File: src/rtl/rv_writeback.sv
// Writeback stage: selects the register-file result for ALU/shift/multiply ops and
// waits on data memory for loads and stores, with a bounded wait that raises a bus error.
module rv_writeback #(
    parameter int g_mem_timeout = 63
) (
    input  logic        clk_i,
    input  logic        rst_i,
    input  logic        w_valid_i,
    input  logic [2:0]  w_fun_i,
    input  logic        w_load_i,
    input  logic        w_store_i,
    input  logic [4:0]  w_rd_i,
    input  logic        w_rd_write_i,
    input  logic [31:0] w_rd_value_i,
    input  logic [1:0]  w_rd_source_i,
    input  logic [31:0] w_rd_shifter_i,
    input  logic [31:0] w_rd_multiply_i,
    input  logic [31:0] w_dm_addr_i,
    input  logic [31:0] dm_data_l_i,
    input  logic        dm_load_done_i,
    input  logic        dm_store_done_i,
    output logic [4:0]  rf_rd_o,
    output logic [31:0] rf_rd_value_o,
    output logic        rf_rd_write_o,
    output logic        w_stall_req_o,
    output logic        w_bus_error_o
);

    typedef enum logic {
        ST_IDLE,
        ST_WAIT_MEM
    } state_t;

    localparam logic [7:0] LP_TMO_LAST = 8'(g_mem_timeout - 1);

    state_t      r_state;
    logic [7:0]  r_cnt;
    logic [4:0]  r_rd;
    logic [2:0]  r_fun;
    logic [1:0]  r_lane;
    logic        r_rd_write;
    logic        r_is_load;

    logic        w_accept;
    logic        w_done_in;
    logic        w_done_wait;
    logic        w_in_wait;
    logic        w_timeout;
    logic        w_unused_addr;

    function automatic logic [31:0] f_result(
        input logic [1:0]  src,
        input logic [31:0] value,
        input logic [31:0] shifter,
        input logic [31:0] multiply
    );
        case (src)
            2'b01:   f_result = shifter;
            2'b10:   f_result = multiply;
            default: f_result = value;
        endcase
    endfunction

    function automatic logic [31:0] f_load_extract(
        input logic [2:0]  fun,
        input logic [1:0]  lane,
        input logic [31:0] data
    );
        logic signed [7:0]  v_byte;
        logic signed [15:0] v_half;
        logic signed [31:0] v_ext_b;
        logic signed [31:0] v_ext_h;
        case (lane)
            2'b00:   v_byte = data[7:0];
            2'b01:   v_byte = data[15:8];
            2'b10:   v_byte = data[23:16];
            default: v_byte = data[31:24];
        endcase
        v_half  = lane[1] ? data[31:16] : data[15:0];
        v_ext_b = v_byte;
        v_ext_h = v_half;
        case (fun)
            3'b000:  f_load_extract = v_ext_b;
            3'b001:  f_load_extract = v_ext_h;
            3'b100:  f_load_extract = {24'd0, v_byte};
            3'b101:  f_load_extract = {16'd0, v_half};
            default: f_load_extract = data;
        endcase
    endfunction

    // Only the byte lane of the address matters here; the rest is the memory stage's business.
    assign w_unused_addr = ^w_dm_addr_i[31:2];

    assign w_in_wait   = (r_state == ST_WAIT_MEM);
    assign w_accept    = (r_state == ST_IDLE) & w_valid_i & (w_load_i | w_store_i);
    assign w_done_in   = w_load_i ? dm_load_done_i : dm_store_done_i;
    assign w_done_wait = r_is_load ? dm_load_done_i : dm_store_done_i;
    assign w_timeout   = w_in_wait & ~w_done_wait & (r_cnt == LP_TMO_LAST);

    assign w_stall_req_o = (w_accept & ~w_done_in) | (w_in_wait & ~w_done_wait & ~w_timeout);

    // Access descriptor held while the memory is outstanding.
    always_ff @(posedge clk_i) begin
        if (w_accept) begin
            r_rd       <= w_rd_i;
            r_fun      <= w_fun_i;
            r_lane     <= w_dm_addr_i[1:0];
            r_rd_write <= w_rd_write_i;
            r_is_load  <= w_load_i;
        end
    end

    always_ff @(posedge clk_i or posedge rst_i) begin
        if (rst_i) begin
            r_state       <= ST_IDLE;
            r_cnt         <= 8'd0;
            rf_rd_o       <= 5'd0;
            rf_rd_value_o <= 32'd0;
            rf_rd_write_o <= 1'b0;
            w_bus_error_o <= 1'b0;
        end else begin
            rf_rd_write_o <= 1'b0;
            w_bus_error_o <= 1'b0;
            case (r_state)
                ST_IDLE: begin
                    if (w_accept) begin
                        r_cnt <= 8'd0;
                        if (w_done_in) begin
                            if (w_load_i) begin
                                rf_rd_o       <= w_rd_i;
                                rf_rd_value_o <= f_load_extract(w_fun_i, w_dm_addr_i[1:0], dm_data_l_i);
                                rf_rd_write_o <= w_rd_write_i & (w_rd_i != 5'd0);
                            end
                        end else begin
                            r_state <= ST_WAIT_MEM;
                        end
                    end else if (w_valid_i) begin
                        rf_rd_o       <= w_rd_i;
                        rf_rd_value_o <= f_result(w_rd_source_i, w_rd_value_i,
                                                  w_rd_shifter_i, w_rd_multiply_i);
                        rf_rd_write_o <= w_rd_write_i & (w_rd_i != 5'd0);
                    end
                end
                ST_WAIT_MEM: begin
                    if (w_done_wait) begin
                        r_state <= ST_IDLE;
                        if (r_is_load) begin
                            rf_rd_o       <= r_rd;
                            rf_rd_value_o <= f_load_extract(r_fun, r_lane, dm_data_l_i);
                            rf_rd_write_o <= r_rd_write & (r_rd != 5'd0);
                        end
                    end else if (w_timeout) begin
                        r_state       <= ST_IDLE;
                        w_bus_error_o <= 1'b1;
                    end else begin
                        r_cnt <= r_cnt + 8'd1;
                    end
                end
                default: r_state <= ST_IDLE;
            endcase
        end
    end

endmodule

File: config.mk
export PLATFORM = asap7
export DESIGN_NAME = rv_writeback
export DESIGN_NICKNAME = d
export VERILOG_FILES = /design/src/rtl/rv_writeback.sv
export SDC_FILE = /design/constraint.sdc
export NUM_CORES = 1
export LEC_CHECK = 0
export ABC_AREA = 1
export BUFFER_PORTS_ARGS = -buffer_cell BUFx2_ASAP7_75t_R
export CORE_UTILIZATION = 49
export CORNER = WC
export DETAILED_ROUTE_END_ITERATION = 8
export GPL_TIMING_DRIVEN = 1
export HOLD_SLACK_MARGIN = 10.0
export PLACE_DENSITY = 0.89
export SYNTH_ARGS = -nofsm -noshare
export SYNTH_HDL_FRONTEND = slang
export SYNTH_SLANG_ARGS = --single-unit
File: constraint.sdc
# times in ps, capacitances in fF
create_clock -name clk_i -period 439 [get_ports clk_i]
set_clock_uncertainty 5 [all_clocks]
set_input_delay 87.8 -clock clk_i [delete_from_list [all_inputs] [get_ports clk_i]]
set_output_delay 87.8 -clock clk_i [all_outputs]
set_load 1 [all_outputs]
==> results_dict.tcl, run 1 <==
set metrics [dict create \
    syn_inst 833 \
    synth_fa_ha_area_share_pct 0 \
    cts_hold_buf 0 \
    p_leak_nw 1170 \
    clk_latency_ps 97 \
    diodes 0 \
    drive_gt1_share_pct 30.1 \
    synth.most_common_cell "NAND2x1" \
    cts_tree "done" \
    max-cap-violations 0 \
    final_nets 1270 \
    finalHoldViolations 0 \
    dp_hpwl_mm 1.95 \
    syn_area_sq_um 93.3 \
    die_x_microns 15.8 \
    io_buffers 187 \
    routabilityCongestion 0.660 \
    ys_seq_elements 60 \
    wl_per_cell_microns 1.98 \
    first_pass_iters 4 \
    synth_area_leaders "DFFASRHQNx1 (20%), OAI21x1 (12%), NAND2x1 (12%)" \
    grt_pass1_wl_mm 3.71 \
    final_cell_count_no_fill 1197 \
    cts_max_path_buffers 2 \
    crit_fanout 2 \
    setup_viol 25 \
    finalPower_w 0.000892 \
    synth-xor-area-share_pct 0.688 \
    reg2reg_slack_ps -12 \
    worstPathArrival_ps 374 \
    start_kind "register" \
    status "complete, but fails checks" \
    synthTopCellsByCount "NAND2x1 (130), INVx1 (127), NOR2x1 (105)" \
    peakVddDrop_mv 3.03 \
    cts.htree.levels 3 \
    clkSlewWorstSetupHoldPaths_ps 42 \
    dp_cells 1168 \
    core_area_sq_um 186 \
    grt_setup_unrepaired "true" \
    grt_max_degree 28 \
    powerDensity_nw_per_um2 7630 \
    syn_to_final_growth_pct 25.3 \
    start_util_pct 50.2 \
    cts_sinks 60 \
    async_flop_share_pct 80.0 \
    min_path_type "primary input to async pin" \
    design.portCount 218 \
    post-route-util_pct 62.9 \
    drt_iter0_drc 149 \
    finalSetupTns_ps -237 \
    via_per_inst 6.81 \
    fp-row-count 50 \
    fin_ws_ps -27.5 \
    synth_compound_area_share_pct 32.9 \
    syn-mean-instance-area_sq_um 0.112 \
    m3_length_mm 1.11 \
    crit_required_ps 346 \
    ys_warn_count 1 \
    wl_m2_microns 768 \
    grt_use_total_pct 11.6 \
    grt_pass1_vias 7533 \
    synth_comb_area_leader "compound AO/OA/AOI/OAI gates" \
    fin_crit_sh_pct 106 \
    crit_type "register to output pin" \
    vias 8154 \
    route.detailed.drc 0 \
    violations "setup timing" \
    synth_simple_gate_area_share_pct 32.1 \
    totalWireLength_mm 2.37 \
    die-area_sq_um 250 \
    fin_crit_ps 467 \
    synth_top_area_share_pct 19.5 \
    synth.largest_area_cell "DFFASRHQNx1" \
    slew_viol_final 0 \
    synth_ff_type "DFFASRHQNx1" \
    m4WireLength_microns 358 \
    clock.fmax_mhz 2140 \
    ys_seq_area_share_pct 23.3 \
    chipHeight_microns 15.8 \
    slew-limit-headroom_pct 49.8 \
    worst_pin_slew_ps 161 \
    end_kind "output pin" \
    cts-buffers-inserted 9 \
    grt_overflow 0 \
    ant_nets 0 \
    clockRootBuffer "BUFx4" \
    ys_types 33 \
]
kinds of logic (layout without fill, tap and decap cells):
kind of cell	after synthesis	in the layout
AO/OA/AOI/OAI	269	269
XOR/XNOR	4	4
buffers and inverters	182	399
flip-flops	60	60
other	1	48
AND/OR/NAND/NOR	317	317
cell type report:
cell class,instances,area [sq um]
clock buffer,11,1.56
tie,48,2.10
inverter,133,6.02
fill,892,69.0
sequential,60,21.7
tap,100,2.92
multi-input combinational,590,61.5
timing repair buffer,250,20.1
clock inverter,5,0.991
cells in the final DEF (no fill, tap or decap), types with 11 or more instances in the layout:
cell type	count
INVx1	124
AOI21x1	81
BUFx2	222
OAI22x1	20
AO21x1	49
AND3x1	12
DFFASRHQNx1	48
NAND2x1	128
DFFHQNx1	12
TIEHIx1	48
NOR2x1	105
AND2x2	30
BUFx6f	11
OAI21x1	98
NOR3x1	16
path summary, 6_finish.rpt:
check,from,endpoint,depth (start not counted)
min reg2reg,r_rd_write,rf_rd_write_o,2
min,rst_i,rf_rd_o[2],2
max,r_cnt[3],w_stall_req_o,5
max reg2reg,r_state,rf_rd_value_o[0],10
max in group asynchronous,rst_i,rf_rd_value_o[30],3
min in group clk_i,w_rd_i[3],r_rd[3],2
routing by layer:
layer	vias up	GRT usage (%)	part of all wire [%]
M3	688	22.7	47
M1	3140	-	-
M5	0	3.97	5.9
M2	4191	26.1	32
M4	135	4.17	15
M7	-	0	0
M6	0	0	0
flip-flops by register name (all words and copies together), names as in the netlist:
signal         cells
r_cnt              8
r_fun              3
r_is_load          1
r_lane             2
r_rd               5
r_rd_write         1
r_state            1
rf_rd_o            5
rf_rd_value_o     32
rf_rd_write_o      1
w_bus_error_o      1
critical path: stages, from the launching register on:
cell	delay (ps)
DFFASRHQNx1	106
NOR2x1	31
AND3x2	53
NAND2x2	18
AO21x1	37
BUFx3	30
where the power goes:
group | switching [W] | leakage [nW] | internal [W]
sequential | 0.0000238 | 144 | 0.000191
combinational | 0.000327 | 991 | 0.000229
clock | 0.0000583 | 38.9 | 0.0000610
metrics by stage:
| stage | hold WS (ps) | setup WS (ps) | area (sq um) |
|---|---|---|---|
| after floorplan | 89.3 | 7.90 | 95.4 |
| after global placement | 92.3 | -2.02 | 113 |
| after detailed placement | 92.8 | -8.03 | 113 |
| after CTS | 17.3 | -24.8 | 117 |
| after global routing | 13.6 | -37.1 | 117 |
| final | 15.1 | -27.5 | 117 |
what timing repair did:
| item | 4_1_cts | 5_1_grt |
|---|---|---|
| endpoints found under the setup margin | 25 | 38 |
| setup buffers | 12 | 0 |
| resized for setup | 16 | 5 |
| gates cloned | 1 | 0 |
| pin swaps | 8 | 3 |
Power figures use the tool's default switching activity.
==> inputs of run 2 (changes only) <==
- ABC_AREA: 1 -> unset
- CORE_MARGIN: unset -> 1
- CORE_UTILIZATION: 49 -> 48
==> results_dict.tcl, run 2 <==
set metrics [dict create \
    path_cells "NOR3x1, AND5x1, OR2x2, INVx2, AO21x1, BUFx3" \
    m3_length_mm 1.05 \
    synth_top_area_share_pct 21.6 \
    ant_nets 0 \
    finalHoldViolations 0 \
    grt_pass1_wl_mm 3.49 \
    core_area_sq_um 171 \
    crit_fanout 2 \
    diodes 0 \
    die-area_sq_um 233 \
    worstSetupStartpoint "r_cnt[3]" \
    worst_pin_slew_ps 226 \
    crit_required_ps 346 \
    design.portCount 218 \
    ys_seq_area_share_pct 25.7 \
    layout_common_cells "BUFx2 (235), INVx1 (109), OA211x2 (87), NAND2x1 (86), AO21x1 (75)" \
    fin_crit_sh_pct 114 \
    grt_max_degree 49 \
    drt_iter0_drc 247 \
    clockRootBuffer "BUFx4" \
    status "complete, but fails checks" \
    ys_warn_count 1 \
    clkSlewWorstSetupHoldPaths_ps 32 \
    wl_per_cell_microns 2.13 \
    chipHeight_microns 15.3 \
    cts_tree "done" \
    grt_pass1_vias 7310 \
    grt_use_total_pct 11.7 \
    synth_ff_type "DFFASRHQNx1" \
    drive_gt1_share_pct 43.5 \
    p_leak_nw 1120 \
    slowest_stage "DFFASRHQNx1" \
    fin_crit_ps 500 \
    post-route-util_pct 62.9 \
    regMostFlops "rf_rd_value_o" \
    max-cap-violations 0 \
    final_common_cell "BUFx2" \
    crit_type "register to output pin" \
    m4WireLength_microns 416 \
    routabilityCongestion 0.607 \
    wl_m2_microns 719 \
    setup_viol 12 \
    end_kind "output pin" \
    cts-buffers-inserted 9 \
    async_flop_share_pct 80.0 \
    die_x_microns 15.3 \
    hold_start "w_rd_i[2]" \
    largest_register_ffs 32 \
    cts.htree.levels 3 \
    finalSetupTns_ps -122 \
    syn_inst 742 \
    grt_setup_unrepaired "true" \
    ys_seq_elements 60 \
    peakVddDrop_mv 2.06 \
    cpPeakStageDelay_ps 103 \
    slew_viol_final 0 \
    min_path_type "primary input to register" \
    final_nets 1178 \
    vias 8052 \
    timing.rr.start "r_state" \
    synthTopCellsByCount "INVx1 (113), NAND2x1 (87), OA211x2 (86)" \
    syn_to_final_growth_pct 27.8 \
    dp_hpwl_mm 1.79 \
    route.detailed.drc 0 \
    fp-row-count 48 \
    syn-mean-instance-area_sq_um 0.114 \
    start_kind "register" \
    first_pass_iters 4 \
    finalInstanceArea_sq_um 108 \
    fill_cells 861 \
    via_per_inst 7.31 \
    start_util_pct 49.2 \
    synth_area_leaders "DFFASRHQNx1 (22%), OA211x2 (12%), NAND2x1 (9.0%)" \
    violations "setup timing" \
    syn_area_sq_um 84.4 \
    io_buffers 187 \
    ys_types 39 \
    synth.most_common_cell "INVx1" \
    grt_overflow 0 \
    finalPower_w 0.000711 \
    fin_ws_ps -60.8 \
    cts_max_path_buffers 2 \
    worstPathArrival_ps 407 \
    powerDensity_nw_per_um2 6590 \
    clock.fmax_mhz 2000 \
    synth.largest_area_cell "DFFASRHQNx1" \
    reg_top3 "rf_rd_value_o: 32 flops, r_cnt: 8 flops" \
    clk_latency_ps 91 \
    path_buf_inv 2 \
    cts_hold_buf 0 \
    cts_sinks 60 \
    placed_cell_area_sq_um 103 \
    cp_top_family "simple AND/OR/NAND/NOR gates" \
    totalWireLength_mm 2.35 \
    slew-limit-headroom_pct 29.2 \
]
[run 2: cell count changes after synthesis, moves of 16 or more]
cell      delta
AOI21x1     -70
OR3x1       +35
AO21x1      +26
AO22x1      +16
OA211x2     +86
BUFx2       +22
OAI21x1     -89
NOR2x1      -84
AOI221x1    +16
NAND2x1     -43
[run 2: worst register-to-register path, stage delays in order, from the launching register on]
cell and delay, ps:
DFFASRHQNx1 102, BUFx6f 39, BUFx6f 30, OR3x1 66
BUFx3 43, AND2x6 40, OR4x1 64, OA211x2 57
[run 2: layout make-up]
| class | instances | area [sq um] | area share (%) |
|---|---|---|---|
| timing repair buffer | 264 | 21.2 | 19.7 |
| clock buffer | 15 | 2.11 | 1.96 |
| multi-input combinational | 503 | 52.8 | 49.0 |
| tap | 96 | 2.80 | 2.59 |
| clock inverter | 1 | 0.0729 | 0.0676 |
| tie | 48 | 2.10 | 1.95 |
| sequential | 60 | 21.7 | 20.1 |
| inverter | 114 | 5.06 | 4.69 |
[run 2: path summary, 6_finish.rpt]
| path | end | slack, ps | depth (start not counted) |
|---|---|---|---|
| max | w_stall_req_o | -61 | 6 |
| min | r_rd[2] | 27 | 2 |
| max reg2reg | rf_rd_value_o[8] | -11 | 7 |
| min reg2reg | rf_rd_value_o[1] | 77 | 1 |
| max in group asynchronous | r_cnt[0] | 309 | 3 |
| min in group asynchronous | rf_rd_o[2] | 64 | 3 |
[run 2: logic make-up after synthesis]
group                  count (synthesis)  synth area share, %
AO/OA/AOI/OAI                        250                 34.7
XOR/XNOR                               4                0.760
buffers and inverters                180                 12.2
flip-flops                            60                 25.7
other                                  1               0.0518
AND/OR/NAND/NOR                      247                 26.5
[run 2: per-layer routing]
metal	vias to the layer above	part of all wire, %	global-route usage [%]
M1	3067	-	-
M2	4098	31	25.9
M3	763	45	22.0
M4	124	18	4.79
M5	0	6.7	4.88
M6	0	0	0
M7	-	0	0
[run 2: per-stage QoR]
step / instances / setup WS, ps / hold slack [ps]
floorplan: 789 / -14.2 / 74.5
global placement: 1065 / -1.77 / 77.9
detailed placement: 1065 / -4.76 / 78.3
CTS: 1086 / -59.0 / 25.7
global route: 1101 / -76.0 / 22.6
finish: 1101 / -60.8 / 27.3
[run 2: report_power, final]
part	internal, W	total [W]	switching (W)
Clock	0.0000731	0.000121	0.0000484
Combinational	0.000187	0.000362	0.000174
Sequential	0.000195	0.000228	0.0000332
Total	0.000455	0.000711	0.000255
[run 2: repair_timing]
| action | CTS | global route |
|---|---|---|
| setup buffers | 5 | 10 |
| gates cloned | 0 | 5 |
| resized for setup | 4 | 21 |
| setup endpoints to repair | 1 | 24 |
| pin swaps | 3 | 10 |
==> inputs of run 3 (changes only) <==
- CAP_MARGIN: unset -> 0
- CORE_UTILIZATION: 48 -> 45
- PLACE_DENSITY: 0.89 -> 0.84
==> results_dict.tcl, run 3 (synthesis results as in run 2) <==
set metrics [dict create \
    status "complete, but fails checks" \
    violations "setup timing" \
    reg2reg_slack_ps -18 \
    seqPwrFrac_pct 32.8 \
    cts_tree "done" \
    final_nets 1198 \
    clock.fmax_mhz 1980 \
    grt_use_total_pct 11.3 \
    chipHeight_microns 15.7 \
    sw_frac_of_total_pct 36.7 \
    totalWireLength_mm 2.39 \
    start_kind "register" \
    layout_common_cells "BUFx2 (237), INVx1 (109), OA211x2 (87), NAND2x1 (86), AO21x1 (75)" \
    slew_viol_final 0 \
    hold_depth 2 \
    crit_type "register to output pin" \
    grt_setup_unrepaired "true" \
    routabilityCongestion 0.613 \
    diodes 0 \
    design.portCount 218 \
    fin_crit_sh_pct 115 \
    pwr-share-comb_pct 53.5 \
    slew-limit-headroom_pct 26.1 \
    timing.rr.start "r_state" \
    worst_hold_slack_ps 26.7 \
    min_path_type "primary input to register" \
    crit_fanout 2 \
    clockRootBuffer "BUFx4" \
    grt_pass1_vias 7427 \
    reg2regPathDepth 9 \
    start_util_pct 45.8 \
    final_cell_count_no_fill 1125 \
    cts_sinks 60 \
    syn_to_final_growth_pct 30.0 \
    cts-buffers-inserted 9 \
    p_leak_nw 1160 \
    first_pass_iters 4 \
    finalPower_w 0.000695 \
    drive_gt1_share_pct 44.6 \
    power.share.clock_pct 13.7 \
    setup_viol 30 \
    fp-row-count 50 \
    timing.rr.end "rf_rd_value_o[1]" \
    core_area_sq_um 184 \
    vias 8080 \
    drt_iter0_drc 218 \
    peakVddDrop_mv 1.89 \
    regMostFlops "rf_rd_value_o" \
    min_to "r_rd_write" \
    crit_required_ps 346 \
    reg_top3 "rf_rd_value_o: 32 flops, r_cnt: 8 flops" \
    via_per_inst 7.18 \
    dp_hpwl_mm 1.83 \
    ant_nets 0 \
    cts_max_path_buffers 2 \
    final_common_cell "BUFx2" \
    finalHoldViolations 0 \
    dp_cells 1078 \
    io_buffers 187 \
    route.detailed.drc 0 \
    dp_slack_ps -5.15 \
    die_x_microns 15.7 \
    worstSetupStartpoint "r_cnt[3]" \
    p_switching_w 0.000255 \
    cts.htree.levels 3 \
    worstPathArrival_ps 411 \
    largest_register_ffs 32 \
    grt_overflow 0 \
    fin_ws_ps -65.3 \
    grt_max_degree 49 \
    die-area_sq_um 246 \
    wl_per_cell_microns 2.12 \
    powerDensity_nw_per_um2 6330 \
    worst_pin_slew_ps 237 \
    fin_crit_ps 504 \
    max-cap-violations 0 \
    power.internal_w 0.000439 \
    cts_hold_buf 0 \
    clk_latency_ps 91 \
    clkSlewWorstSetupHoldPaths_ps 32 \
    grt_pass1_wl_mm 3.56 \
    end_kind "output pin" \
    hold_start "w_rd_write_i" \
]
==> run 3: cell types whose count changed in the layout (fill, tap and decap cells not counted), sizes merged <==
cell,delta
BUF,+21
AND2,-1
==> run 3: final cells by class <==
type | instances | area [sq um]
tie | 48 | 2.10
fill | 969 | 74.6
clock buffer | 15 | 1.57
tap | 100 | 2.92
multi-input combinational | 502 | 52.7
timing repair buffer | 285 | 23.7
sequential | 60 | 21.7
clock inverter | 1 | 0.0729
inverter | 114 | 5.06
==> run 3: power by group through the flow <==
stage          Sequential [W]  Clock (W)  Combinational (W)
5_1_grt              0.000231   0.000100           0.000391
6_report             0.000228  0.0000952           0.000372
4_1_cts              0.000227  0.0000949           0.000349
2_1_floorplan        0.000226          0           0.000255
3_3_place_gp         0.000230          0           0.000342
3_5_place_dp         0.000230          0           0.000346
==> run 3: worst max-delay path: stages, from the launching register on <==
cell and delay, ps:
DFFASRHQNx1 104, NOR3x1 32, AND5x1 64, OR2x2 39, INVx2 13, AO21x1 38, BUFx3 30
==> run 3: worst max path at each step <==
stage	endpoint	slack (ps)	depth (start not counted)
after floorplan	rf_rd_value_o[8]	-14	9
after global placement	rf_rd_value_o[13]	-5	8
after detailed placement	rf_rd_value_o[13]	-5	8
after CTS	w_stall_req_o	-61	6
after global routing	w_stall_req_o	-84	6
final	w_stall_req_o	-65	6
==> run 3: what timing repair did <==
item                                    in CTS  in global routing
pin swaps                                    3                 23
gates cloned                                 0                  7
endpoints found under the setup margin       1                 25
gates resized for setup                      2                 46
setup buffers                                6                 18
==> run 3: through the flow <==
step                setup TNS (ps)  util (%)  instance area [sq um]
floorplan                    -14.2         -                   86.6
global placement             -25.9      56.4                    104
detailed placement           -30.0      56.4                    104
CTS                          -65.6      57.5                    106
global route                  -711      59.5                    110
finish                        -310      59.5                    110
==> run 3: per-layer routing <==
| metal | wire length [microns] | vias to the layer above | track usage (%) |
|---|---|---|---|
| M2 | 716 | 4144 | 24.0 |
| M7 | 0 | - | 0 |
| M1 | - | 3106 | - |
| M4 | 403 | 119 | 4.79 |
| M3 | 1110 | 711 | 21.4 |
| M6 | 0 | 0 | 0 |
| M5 | 161 | 0 | 5.42 |
